$ cat src/rtl/data_structs_pkg.sv
`default_nettype none
// ---------------------------------------------------------------------------
// data_structs : shared pixel-path types (spectrum, rgb, pixel_tag)
// Rev 1.0
// ---------------------------------------------------------------------------
package data_structs;

  localparam int TAG_COORD_W = 16;

  // Three unsigned Q1.16 radiance channels.
  typedef struct packed {
    logic [16:0] r;
    logic [16:0] g;
    logic [16:0] b;
  } spectrum;

  typedef struct packed {
    logic [7:0] r;
    logic [7:0] g;
    logic [7:0] b;
  } rgb;

  typedef struct packed {
    logic [TAG_COORD_W-1:0] x;
    logic [TAG_COORD_W-1:0] y;
    logic                   eol;
    logic                   eof;
  } pixel_tag;

  localparam logic [7:0] RGB_MAX = 8'hFF;

endpackage
`default_nettype wire

$ cat src/rtl/q116_to_u8.sv
`default_nettype none
// ---------------------------------------------------------------------------
// q116_to_u8 : one Q1.16 channel to 8-bit colour, saturating and rounding
// Rev 1.0
// ---------------------------------------------------------------------------
module q116_to_u8
  import data_structs::*;
(
  input  logic [16:0] c_i,
  output logic [7:0]  u8_o
);

  // 0xFFFF*255 + 0x8000 still fits in 24 bits.
  logic [23:0] scaled;

  assign scaled = 24'(c_i[15:0]) * 24'd255 + 24'd32768;
  assign u8_o   = c_i[16] ? RGB_MAX : 8'(scaled >> 16);

endmodule
`default_nettype wire

$ cat src/rtl/pixel_output_stage.sv
`default_nettype none
// ---------------------------------------------------------------------------
// pixel_output_stage : 2-stage spectrum-to-RGB pipeline with raster tagging
// Rev 1.0
// ---------------------------------------------------------------------------
module pixel_output_stage
  import data_structs::*;
#(
  parameter int H_RES = 640,
  parameter int V_RES = 480
) (
  input  logic                       clk,
  input  logic                       rst,
  input  logic                       in_valid,
  output logic                       in_ready,
  input  spectrum                    in_spec,
  output logic                       out_valid,
  input  logic                       out_ready,
  output rgb                         out_rgb,
  output logic [$clog2(H_RES)-1:0]   out_x,
  output logic [$clog2(V_RES)-1:0]   out_y,
  output logic                       out_eol,
  output logic                       out_eof,
  output logic [15:0]                frame_count
);

  localparam int XW = $clog2(H_RES);
  localparam int YW = $clog2(V_RES);

  logic           adv;
  logic           accept;
  logic [XW-1:0]  x_q, x_d;
  logic [YW-1:0]  y_q, y_d;
  logic [15:0]    fc_q, fc_d;
  pixel_tag       tag_in;

  logic           s1_valid_q;
  spectrum        s1_spec_q;
  pixel_tag       s1_tag_q;

  logic           out_valid_q;
  rgb             out_rgb_q;
  pixel_tag       out_tag_q;
  rgb             conv;
  logic           unused_tag_hi;

  // Stall depends only on the output handshake, never on in_valid.
  assign adv      = !out_valid_q || out_ready;
  assign accept   = in_valid && adv;
  assign in_ready = adv;

  always_comb begin
    tag_in     = '0;
    tag_in.x   = TAG_COORD_W'(x_q);
    tag_in.y   = TAG_COORD_W'(y_q);
    tag_in.eol = (x_q == XW'(H_RES - 1));
    tag_in.eof = tag_in.eol && (y_q == YW'(V_RES - 1));
    x_d  = x_q;
    y_d  = y_q;
    fc_d = fc_q;
    if (accept) begin
      if (tag_in.eol) begin
        x_d = '0;
        if (tag_in.eof) begin
          y_d  = '0;
          fc_d = fc_q + 16'd1;
        end else begin
          y_d = y_q + YW'(1);
        end
      end else begin
        x_d = x_q + XW'(1);
      end
    end
  end

  q116_to_u8 u_conv_r (.c_i(s1_spec_q.r), .u8_o(conv.r));
  q116_to_u8 u_conv_g (.c_i(s1_spec_q.g), .u8_o(conv.g));
  q116_to_u8 u_conv_b (.c_i(s1_spec_q.b), .u8_o(conv.b));

  always_ff @(posedge clk) begin
    if (rst) begin
      x_q         <= '0;
      y_q         <= '0;
      fc_q        <= '0;
      s1_valid_q  <= 1'b0;
      s1_spec_q   <= '0;
      s1_tag_q    <= '0;
      out_valid_q <= 1'b0;
      out_rgb_q   <= '0;
      out_tag_q   <= '0;
    end else begin
      x_q  <= x_d;
      y_q  <= y_d;
      fc_q <= fc_d;
      if (adv) begin
        s1_valid_q <= in_valid;
        if (in_valid) begin
          s1_spec_q <= in_spec;
          s1_tag_q  <= tag_in;
        end
        out_valid_q <= s1_valid_q;
        // Bubbles leave the previous pixel's data on the output registers.
        if (s1_valid_q) begin
          out_rgb_q <= conv;
          out_tag_q <= s1_tag_q;
        end
      end
    end
  end

  assign out_valid     = out_valid_q;
  assign out_rgb       = out_rgb_q;
  assign out_x         = out_tag_q.x[XW-1:0];
  assign out_y         = out_tag_q.y[YW-1:0];
  assign out_eol       = out_tag_q.eol;
  assign out_eof       = out_tag_q.eof;
  assign frame_count   = fc_q;
  assign unused_tag_hi = ^{out_tag_q.x, out_tag_q.y};

endmodule
`default_nettype wire
$ cat config.mk
export PLATFORM = ihp-sg13g2
export DESIGN_NAME = pixel_output_stage
export DESIGN_NICKNAME = d
export VERILOG_FILES = /design/src/rtl/data_structs_pkg.sv /design/src/rtl/q116_to_u8.sv /design/src/rtl/pixel_output_stage.sv
export SDC_FILE = /design/constraint.sdc
export NUM_CORES = 1
export LEC_CHECK = 0
export BUFFER_PORTS_ARGS = -buffer_cell sg13g2_buf_4
export CORE_AREA = 22 22 279 410
export CTS_CLUSTER_DIAMETER = 200
export DETAILED_ROUTE_END_ITERATION = 7
export DIE_AREA = 0 0 301 432
export GPL_ROUTABILITY_DRIVEN = 0
export PLACE_DENSITY_LB_ADDON = 0.08
export SLEW_MARGIN = 20
export SYNTH_ARGS = -nofsm -noshare
export SYNTH_HDL_FRONTEND = slang
export SYNTH_SLANG_ARGS = --single-unit
export TNS_END_PERCENT = 5
$ cat constraint.sdc
create_clock -name clk -period 4.3 [get_ports clk]
set_input_delay 0 -clock clk [delete_from_list [all_inputs] [get_ports clk]]
set_output_delay 0 -clock clk [all_outputs]
set_load 0.02 [all_outputs]
==> impl_metrics.yaml, run 1 <==
timing:
  max_freq_mhz: 272
  drv_fanout: 1
  maxSlewViolCount: 0
  skew_ns: 0.0129
  worst_pin_slew_ns: 0.438
  rsz0062_at_grt: "no"
  finalSetupTns_ns: 0
  setup_viol: 0
  period_share_pct: 85.4
  slew_headroom_pct: 82.5
  hold_violations: 0
  period_minus_slack_ns: 3.67
  worst_slack_ns: 0.629
clocking:
  insertion_delay_ns: 0.30
  postCtsHoldBufs: 55
  cts_setup_buffers: 0
  clockBufferDepth: 3
  cts_root_buffer: "buf_16"
  cts_buffers: 49
  cts.clk_slew.worst_paths_ns: 0.02
  clkSinkCount: 154
  tritoncts: "done"
  cts_htree_levels: 5
  cts_resized: 0
worst_setup_path:
  setup.worst_path.start_class: "flop"
  cpMostUsedCell: "a221oi_1"
  end_kind: "flop"
  cp_max_fo: 8
  worstPathRequired_ns: 4.44
  max_stage_delay_ns: 0.28
  crit_buf_inv: 3
  cp.arrival_ns: 3.81
  cp_slowest_cell: "nand4_1"
  path_delay_family: "compound AO/OA/AOI/OAI gates"
  r2r-start: "s1_spec_q[22]$_SDFFE_PP0P_"
  worstPathCellList: "buf_1, buf_1, buf_1, nand2b_1, nor3_1, a221oi_1, nand4_1, xnor2_1, xnor2_1, xnor2_1, nor2_1, a221oi_1, a221oi_1, a22oi_1, o21ai_1, nand2_1, o21ai_1, a21oi_1, or2_1, nand2_2, nor2_1, a221oi_1"
  ff2ff_path_depth: 22
  setup.worst_path.class: "reg2reg"
  r2r_slack_ns: 0.63
  worstReg2RegEnd: "out_rgb[13]$_SDFFE_PP0P_"
global_route:
  grt_max_degree: 17
  grt_pass1_vias: 19872
  gr-total-overflow: 0
  grt_first_pass_wirelength_mm: 133
  antenna_found_initial: 0
  grt_usage_pct: 8.56
logic_synthesis:
  synth_area_leader_cell: "dfrbpq_1"
  syn-instance-count: 2927
  syn_avg_cell_area_sq_um: 11.7
  ys_warn_count: 1
  seq_area_frac_synth_pct: 22.0
  syn_area_sq_um: 34300
  synth_top_area_share_pct: 22.0
  synthDistinctLibCells: 36
  synth_area_leaders: "dfrbpq_1 22%, xnor2_1 14%, nand2_1 9.0%, a21oi_1 8.6%, o21ai_1 7.0%"
  ys_ff_latch: 154
worst_hold_path:
  hp-start: "in_valid"
  hold_depth: 3
  min_to: "s1_valid_q$_SDFFE_PP0P_"
  hold_class: "in2reg"
place:
  dp_hpwl_mm: 69.8
  port_buffers: 117
  pre_cts_slack_ns: 0.634
  postPlaceCellArea_sq_um: 36200
floorplan:
  taps: 0
  io-pin-count: 118
  start_util_pct: 34.6
  core-area_sq_um: 99000
  die-area_sq_um: 130000
  fp.dieH_um: 432
  die_x_um: 301
  core.rowCount: 102
routing:
  drtAntennaViolNets: 0
  metal4WireLength_mm: 3.61
  via_per_inst: 6.22
  wirelength_mm: 85.4
  firstDrtPassIters: 5
  vias: 20131
  wl_metal2_mm: 45.5
  drtIter0Drc: 1231
  wire_per_inst_um: 26.4
  route.metal3.wl_mm: 36.3
  drc_errors: 0
final_layout:
  antennaDiodeCount: 0
  area.growth.synth_to_final_pct: 14.7
  drive_gt1_share_pct: 5.53
  final_net_count: 3286
  final_area_sq_um: 39300
  nFillCells: 6519
  final_util_pct: 39.7
power:
  finalPower_mw: 6.46
  cellLeakagePower_nw: 3890
  ir_drop_v: 0.00411
  p_per_area_nw_per_um2: 164
flow_run:
  cap_violations: 0
status:
  status: "finished, violations left"
  violations: "max-fanout violations"
==> per-stage QoR <==
step           hold slack [ns]  std cells
2_1_floorplan            0.106       3080
3_3_place_gp             0.164       3125
3_5_place_dp             0.165       3125
4_1_cts                 0.0120       3235
5_1_grt                 0.0419       3235
6_report                0.0596       3235
==> layout by cell type (no fill, tap or decap), drive strengths merged <==
cell | netlist | layout
dlygate4sd3 | 0 | 55
or4 | 5 | 5
inv | 87 | 93
dfrbpq | 154 | 154
nand3 | 72 | 72
or3 | 11 | 11
and2 | 49 | 49
nand4 | 31 | 31
a22oi | 68 | 68
buf | 317 | 411
a21o | 52 | 52
o21ai | 264 | 264
mux2 | 20 | 20
nand3b | 17 | 17
tiehi | 1 | 154
nand2 | 425 | 425
and4 | 9 | 9
a21oi | 323 | 323
or2 | 52 | 52
nor2 | 285 | 285
a221oi | 54 | 54
xnor2 | 328 | 328
xor2 | 68 | 68
nor2b | 53 | 53
nand2b | 60 | 60
and3 | 8 | 8
nor3 | 75 | 75
nor4 | 39 | 39
==> flip-flops by register name (all words and copies together) (netlist names) <==
| signal | flops |
|---|---|
| x_q | 10 |
| frame_count | 16 |
| out_eol | 1 |
| out_valid | 1 |
| out_x | 10 |
| out_rgb | 24 |
| y_q | 9 |
| s1_valid_q | 1 |
| out_y | 9 |
| s1_tag_q | 21 |
| out_eof | 1 |
| s1_spec_q | 51 |
==> worst register-to-register path: stages, from the launching register on <==
cell,delay (ns)
dfrbpq_1,0.23
buf_1,0.20
buf_1,0.17
buf_1,0.18
nand2b_1,0.12
nor3_1,0.05
a221oi_1,0.10
nand4_1,0.28
xnor2_1,0.19
xnor2_1,0.13
xnor2_1,0.20
nor2_1,0.16
a221oi_1,0.12
a221oi_1,0.18
a22oi_1,0.20
o21ai_1,0.13
nand2_1,0.10
o21ai_1,0.23
a21oi_1,0.12
or2_1,0.13
nand2_2,0.05
nor2_1,0.04
a221oi_1,0.17
==> synthesized netlist by cell type <==
| library cell | count |
|---|---|
| nand4_1 | 31 |
| or3_1 | 11 |
| nor3_1 | 72 |
| inv_1 | 87 |
| xor2_1 | 68 |
| buf_1 | 228 |
| nor2_2 | 2 |
| mux2_1 | 20 |
| nor2_1 | 283 |
| a21o_1 | 52 |
| buf_4 | 19 |
| nand2_2 | 2 |
| dfrbpq_1 | 154 |
| a21oi_1 | 323 |
| xnor2_1 | 328 |
| and4_1 | 9 |
| and2_2 | 1 |
| or2_1 | 52 |
| a221oi_1 | 54 |
| and3_2 | 2 |
| nand2b_1 | 60 |
| nor2b_1 | 53 |
| nor4_2 | 3 |
| and2_1 | 48 |
| or4_1 | 5 |
| nand3b_1 | 17 |
| nor3_2 | 3 |
| nand2_1 | 423 |
| and3_1 | 6 |
| buf_8 | 9 |
| nand3_1 | 72 |
| buf_2 | 61 |
| tiehi | 1 |
| nor4_1 | 36 |
| o21ai_1 | 264 |
| a22oi_1 | 68 |
==> power by group <==
group	internal [mW]	switching, mW
Clock	1.65	0.627
Combinational	0.853	1.28
Sequential	2.01	0.0371
Total	4.51	1.94
==> final cells by class <==
class	count	area [sq um]	area share [%]
multi-input cells	2368	23500	59.9
flip-flops and latches	154	7540	19.2
repair buffers	417	4370	11.1
clock buffers	49	2220	5.65
tie cells	154	1120	2.84
inverters	87	474	1.20
clock inverters	6	32.7	0.0831
==> worst max-delay path by stage <==
stage                                from                      endpoint  slack (ns)  cells after the start
6_report       s1_spec_q[22]$_SDFFE_PP0P_      out_rgb[13]$_SDFFE_PP0P_        0.63                     22
3_3_place_gp   s1_spec_q[22]$_SDFFE_PP0P_      out_rgb[13]$_SDFFE_PP0P_        0.72                     22
2_1_floorplan      out_valid$_SDFFE_PP0P_  frame_count[15]$_SDFFE_PP0P_        1.13                     26
4_1_cts        s1_spec_q[22]$_SDFFE_PP0P_      out_rgb[13]$_SDFFE_PP0P_        0.57                     22
5_1_grt        s1_spec_q[22]$_SDFFE_PP0P_      out_rgb[13]$_SDFFE_PP0P_        0.21                     22
3_5_place_dp   s1_spec_q[22]$_SDFFE_PP0P_      out_rgb[13]$_SDFFE_PP0P_        0.63                     22
==> routing by layer <==
layer / GRT usage [%] / up-vias / part of all wire, %
Metal1: - / 10390 / -
Metal2: 21.9 / 9200 / 53
Metal3: 12.9 / 533 / 42
Metal4: 0.237 / 8 / 4.2
Metal5: 0 / - / 0.026
==> cell families after synthesis <==
group | share of synthesized area (%)
compound gates | 21.9
flops | 22.0
mux | 1.06
xor+xnor | 16.8
simple gates | 29.0
buf+inv | 9.25
other cells | 0.0212
Note: power is estimated with default switching activity, not from simulation.
==> run 2, diff against run 1 <==
Settings changed: SLEW_MARGIN 20 to unset.
Clock period 4.3 ns to 3.2 ns, I/O delays scaled along.
==> impl_metrics.yaml, run 2 (synthesis gave the netlist of run 1 again) <==
routing:
  via_per_inst: 6.00
  wire_per_inst_um: 25.0
  drtIter0Drc: 1138
  drtAntennaViolNets: 0
  metal4WireLength_mm: 3.23
  firstDrtPassIters: 5
  wirelength_mm: 86.5
  wl_metal2_mm: 46.6
  route.metal3.wl_mm: 36.7
  vias: 20760
  drc_errors: 0
global_route:
  grt_usage_pct: 8.59
  antenna_found_initial: 0
  grt_first_pass_wirelength_mm: 135
  grt_max_degree: 17
  grt_pass1_vias: 20507
  gr-total-overflow: 0
floorplan:
  fp.dieH_um: 432
  core-area_sq_um: 99000
  start_util_pct: 34.6
  core.rowCount: 102
  die_x_um: 301
  io-pin-count: 118
  die-area_sq_um: 130000
  taps: 0
place:
  dp_hpwl_mm: 71.2
  port_buffers: 117
  dp.cells: 3311
worst_setup_path:
  setup.worst_path.class: "reg2reg"
  end_kind: "flop"
  worstPathRequired_ns: 3.38
  setup.worst_path.start_class: "flop"
  cp_max_fo: 8
  cp.arrival_ns: 3.31
final_layout:
  final_common_cell: "nand2_1"
  nFillCells: 6549
  register_area_sq_um: 7570
  regMostFlops: "s1_spec_q"
  multiInputGateArea_sq_um: 23700
  final_net_count: 3511
  final_util_pct: 41.8
  antennaDiodeCount: 0
  fin_cells: 3460
  drive_gt1_share_pct: 8.44
  area.growth.synth_to_final_pct: 20.9
  layout_common_cells: "420 x nand2_1, 397 x buf_1, 328 x xnor2_1"
  largest_register_ffs: 51
timing:
  hold_violations: 0
  setup_viol: 0
  skew_ns: 0.0117
  max_freq_mhz: 319
  drv_fanout: 1
  period_minus_slack_ns: 3.14
  maxSlewViolCount: 0
  slew_headroom_pct: 83.6
  period_share_pct: 98.0
  worst_pin_slew_ns: 0.410
  rsz0062_at_grt: "yes"
  hold_ws_ns: 0.111
worst_hold_path:
  hold_class: "in2reg"
power:
  finalPower_mw: 8.93
  p_per_area_nw_per_um2: 216
  cellLeakagePower_nw: 3760
  ir_drop_v: 0.00791
flow_run:
  cap_violations: 0
clocking:
  cts_htree_levels: 5
  insertion_delay_ns: 0.30
  cts.clk_slew.worst_paths_ns: 0.02
  clkSinkCount: 154
  cts_buffers: 49
  cts_root_buffer: "buf_16"
  clockBufferDepth: 3
  tritoncts: "done"
status:
  status: "finished, violations left"
  violations: "max-fanout violations"
==> run 2: cell types whose count changed in the layout (fill, tap and decap cells not counted), sizes merged <==
cell | before | now
buf | 411 | 638
dlygate4sd3 | 55 | 53
==> run 2: final cells by class <==
class	count	area share (%)
flip-flops and latches	154	18.3
clock inverters	6	0.0789
inverters	87	1.15
tie cells	154	2.70
repair buffers	642	15.2
clock buffers	49	5.37
multi-input cells	2368	57.2
==> run 2: power breakdown <==
group	total (mW)	switching (mW)	internal (mW)
registers	2.76	0.0545	2.70
clock network	3.08	0.854	2.22
logic	3.10	1.79	1.30
total	8.93	2.70	6.23
==> run 2: layer usage <==
layer	track usage, %	share of wire (%)	up-vias
Metal5	0	0.012	-
Metal4	0.172	3.7	4
Metal3	13.1	42	506
Metal2	21.9	54	9414
Metal1	-	-	10836
==> run 2: worst paths after layout <==
kind,from,endpoint,slack [ns],cells past startpoint
max,s1_spec_q[6]$_SDFFE_PP0P_,out_rgb[5]$_SDFFE_PP0P_,0.06,21
max reg2reg,s1_spec_q[6]$_SDFFE_PP0P_,out_rgb[5]$_SDFFE_PP0P_,0.06,21
min,out_ready,out_valid$_SDFFE_PP0P_,0.11,4
min reg2reg,s1_tag_q[22]$_SDFFE_PP0P_,out_x[4]$_SDFFE_PP0P_,0.29,2
==> run 2: metrics by stage <==
stage	setup WS, ns	instance area [sq um]	TNS, ns
final	0.0636	41400	0
after global routing	-0.154	41400	-0.830
after CTS	0.0126	40800	0
after detailed placement	-0.0875	37600	-0.217
after global placement	-0.0577	37600	-0.109
after floorplan	0.0321	35400	0
==> run 2: timing repair <==
item	in CTS	in global routing
pin swaps	6	49
endpoints found under the setup margin	5	16
gates resized for setup	4	75
hold endpoints to repair	62	0
setup buffers	3	38
hold buffers	53	0
==> run 2: critical path: stages, from the launching register on <==
cell and delay, ns:
dfrbpq_1 0.26, buf_2 0.18, buf_1 0.11, or2_1 0.10, nor2_1 0.05, a221oi_1 0.15, nand4_1 0.17, buf_1 0.17
xor2_1 0.21, or3_1 0.16, nand2_1 0.07, a21oi_1 0.09, nand4_1 0.21, o21ai_1 0.18, a221oi_1 0.12, nor3_2 0.16
o21ai_1 0.10, or3_1 0.14, a221oi_1 0.15, nor2_1 0.07, xor2_1 0.10, a21oi_1 0.08
==> run 3, diff against run 2 <==
Settings changed: ABC_AREA set to 1, CORE_AREA 22 22 279 410 to 18 18 252 371, DIE_AREA 0 0 301 432 to 0 0 270 389.
==> impl_metrics.yaml, run 3 <==
logic_synthesis:
  syn-instance-count: 2383
  synth_top_area_share_pct: 26.7
  syn_area_sq_um: 28300
  syn_avg_cell_area_sq_um: 11.9
  ys_warn_count: 1
  synthDistinctLibCells: 36
  seq_area_frac_synth_pct: 26.7
  synth_area_leader_cell: "dfrbpq_1"
  synth_area_leaders: "dfrbpq_1 27%, xnor2_1 13%, nand2_1 10%, a21oi_1 7.7%, o21ai_1 6.3%"
  ys_ff_latch: 154
  synth_common_cells: "392 x nand2_1, 281 x inv_1, 257 x xnor2_1"
  synth_ff_type: "dfrbpq_1"
  synth.most_common_cell: "nand2_1"
final_layout:
  largest_register_ffs: 51
  fin_cells: 2699
  drive_gt1_share_pct: 9.67
  final_area_sq_um: 33300
  final_common_cell: "nand2_1"
  final_net_count: 2750
  final_util_pct: 40.5
  nFillCells: 5361
  regMostFlops: "s1_spec_q"
  antennaDiodeCount: 0
  area.growth.synth_to_final_pct: 17.7
  layout_common_cells: "392 x nand2_1, 287 x inv_1, 257 x xnor2_1"
clocking:
  tritoncts: "done"
  cts_root_buffer: "buf_16"
  cts_buffers: 49
  cts_resized: 0
  cts_htree_levels: 5
  cts.clk_slew.worst_paths_ns: 0.03
  clkSinkCount: 154
  insertion_delay_ns: 0.31
  clockBufferDepth: 3
routing:
  vias: 14358
  drtAntennaViolNets: 0
  drc_errors: 0
  wirelength_mm: 56.6
  wire_per_inst_um: 21.0
  drtIter0Drc: 568
  via_per_inst: 5.32
  firstDrtPassIters: 4
floorplan:
  core.rowCount: 93
  io-pin-count: 118
  die_x_um: 270
  start_util_pct: 34.4
  core-area_sq_um: 82200
  die-area_sq_um: 105000
  taps: 0
  fp.dieH_um: 389
power:
  finalPower_mw: 11.2
  p_per_area_nw_per_um2: 338
  ir_drop_v: 0.0117
  cellLeakagePower_nw: 3220
global_route:
  gr-total-overflow: 0
  grt_usage_pct: 7.20
  grt_pass1_vias: 14582
  grt_max_degree: 17
  grt_first_pass_wirelength_mm: 91.3
  antenna_found_initial: 0
status:
  violations: "max-fanout violations"
  status: "finished, violations left"
place:
  dp.cells: 2590
  dp_hpwl_mm: 47.6
  port_buffers: 117
  postPlaceCellArea_sq_um: 30100
timing:
  hold_violations: 0
  slew_headroom_pct: 81.0
  period_minus_slack_ns: 2.83
  period_share_pct: 88.5
  worst_pin_slew_ns: 0.475
  max_freq_mhz: 353
  setup_viol: 0
  skew_ns: 0.0263
  finalSetupTns_ns: 0
  maxSlewViolCount: 0
  drv_fanout: 1
  rsz0062_at_grt: "no"
worst_setup_path:
  worstReg2RegEnd: "out_rgb[11]$_SDFFE_PP0P_"
  cp_max_fo: 7
  worstPathCellList: "xnor2_1, xnor2_1, xnor2_1, nor2b_1, a21oi_1, xnor2_1, xor2_1, xor2_1, xor2_1, nor2_1, nor2_2, nand2b_2, nor2_2, nand3_1, o21ai_1, nand2b_1, o21ai_1, xnor2_1, a21oi_2"
  cp_slowest_cell: "xnor2_1"
  max_stage_delay_ns: 0.29
  crit_start: "s1_spec_q[23]$_SDFFE_PP0P_"
  r2r-start: "s1_spec_q[23]$_SDFFE_PP0P_"
  cpMostUsedCell: "xnor2_1"
  end_kind: "flop"
  worstPathRequired_ns: 3.36
  r2r_slack_ns: 0.37
  setup.worst_path.class: "reg2reg"
  setup.worst_path.start_class: "flop"
  ff2ff_path_depth: 19
  cp.arrival_ns: 2.99
  endpoint: "out_rgb[11]$_SDFFE_PP0P_"
worst_hold_path:
  hold_class: "in2reg"
flow_run:
  cap_violations: 0
-- run 3: worst min path at each step --
stage                                  to   startpoint  depth (start not counted)
4_1_cts               y_q[5]$_SDFFE_PP0P_     in_valid                          5
3_5_place_dp   s1_spec_q[36]$_SDFFE_PP0P_  in_spec[36]                          3
3_3_place_gp   s1_spec_q[18]$_SDFFE_PP0P_  in_spec[18]                          3
2_1_floorplan                    in_ready    out_ready                          2
5_1_grt               y_q[5]$_SDFFE_PP0P_     in_valid                          5
6_report              y_q[5]$_SDFFE_PP0P_     in_valid                          5
-- run 3: final cells by class --
class                      count  area (sq um)  area share (%)
sequential                   154          7540            22.7
clock buffer                  49          2220            6.68
inverter                     289          1590            4.77
clock inverter                 6          32.7          0.0982
timing repair buffer         233          3030            9.12
multi-input combinational   1814         17700            53.3
tie                          154          1120            3.36
-- run 3: critical path, delay by kind of cell, from the launching register on --
family | cells | cell delay [ns]
AOI/OAI and AO/OA | 4 | 0.43
xor gates and xnor gates | 8 | 1.50
and+or+nand+nor | 7 | 0.50
DFF | 1 | 0.25
-- run 3: cell families after synthesis --
group,count (synthesis),share of synthesized area [%]
AOI/OAI and AO/OA,474,15.7
other,1,0.0257
xor gates and xnor gates,360,18.5
and+or+nand+nor,980,28.5
DFF,154,26.7
buffers and inverters,414,10.6
-- run 3: report_power, final --
group / internal (mW) / total (mW) / switching (mW)
Sequential: 2.77 / 2.85 / 0.0815
Combinational: 2.25 / 5.32 / 3.07
Clock: 2.22 / 3.08 / 0.854
Total: 7.24 / 11.2 / 4.01
-- run 3: timing repair --
item / 4_1_cts / 5_1_grt
hold endpoints to repair: 59 / 0
setup buffers: 0 / 0
hold buffers: 54 / 0
-- run 3: stage by stage --
| stage | setup WS [ns] | hold slack (ns) |
|---|---|---|
| after floorplan | 0.779 | 0.130 |
| after global placement | 0.399 | 0.207 |
| after detailed placement | 0.346 | 0.208 |
| after CTS | 0.319 | 0.0375 |
| after global routing | 0.0606 | 0.00333 |
| final | 0.369 | 0.0756 |
-- run 3: per-layer routing --
metal / vias up / track usage, % / wire length (um)
Metal4: 0 / 0 / 810
Metal3: 132 / 10.9 / 23200
Metal5: - / 0 / 0
Metal2: 6142 / 18.6 / 32700
Metal1: 8084 / - / -
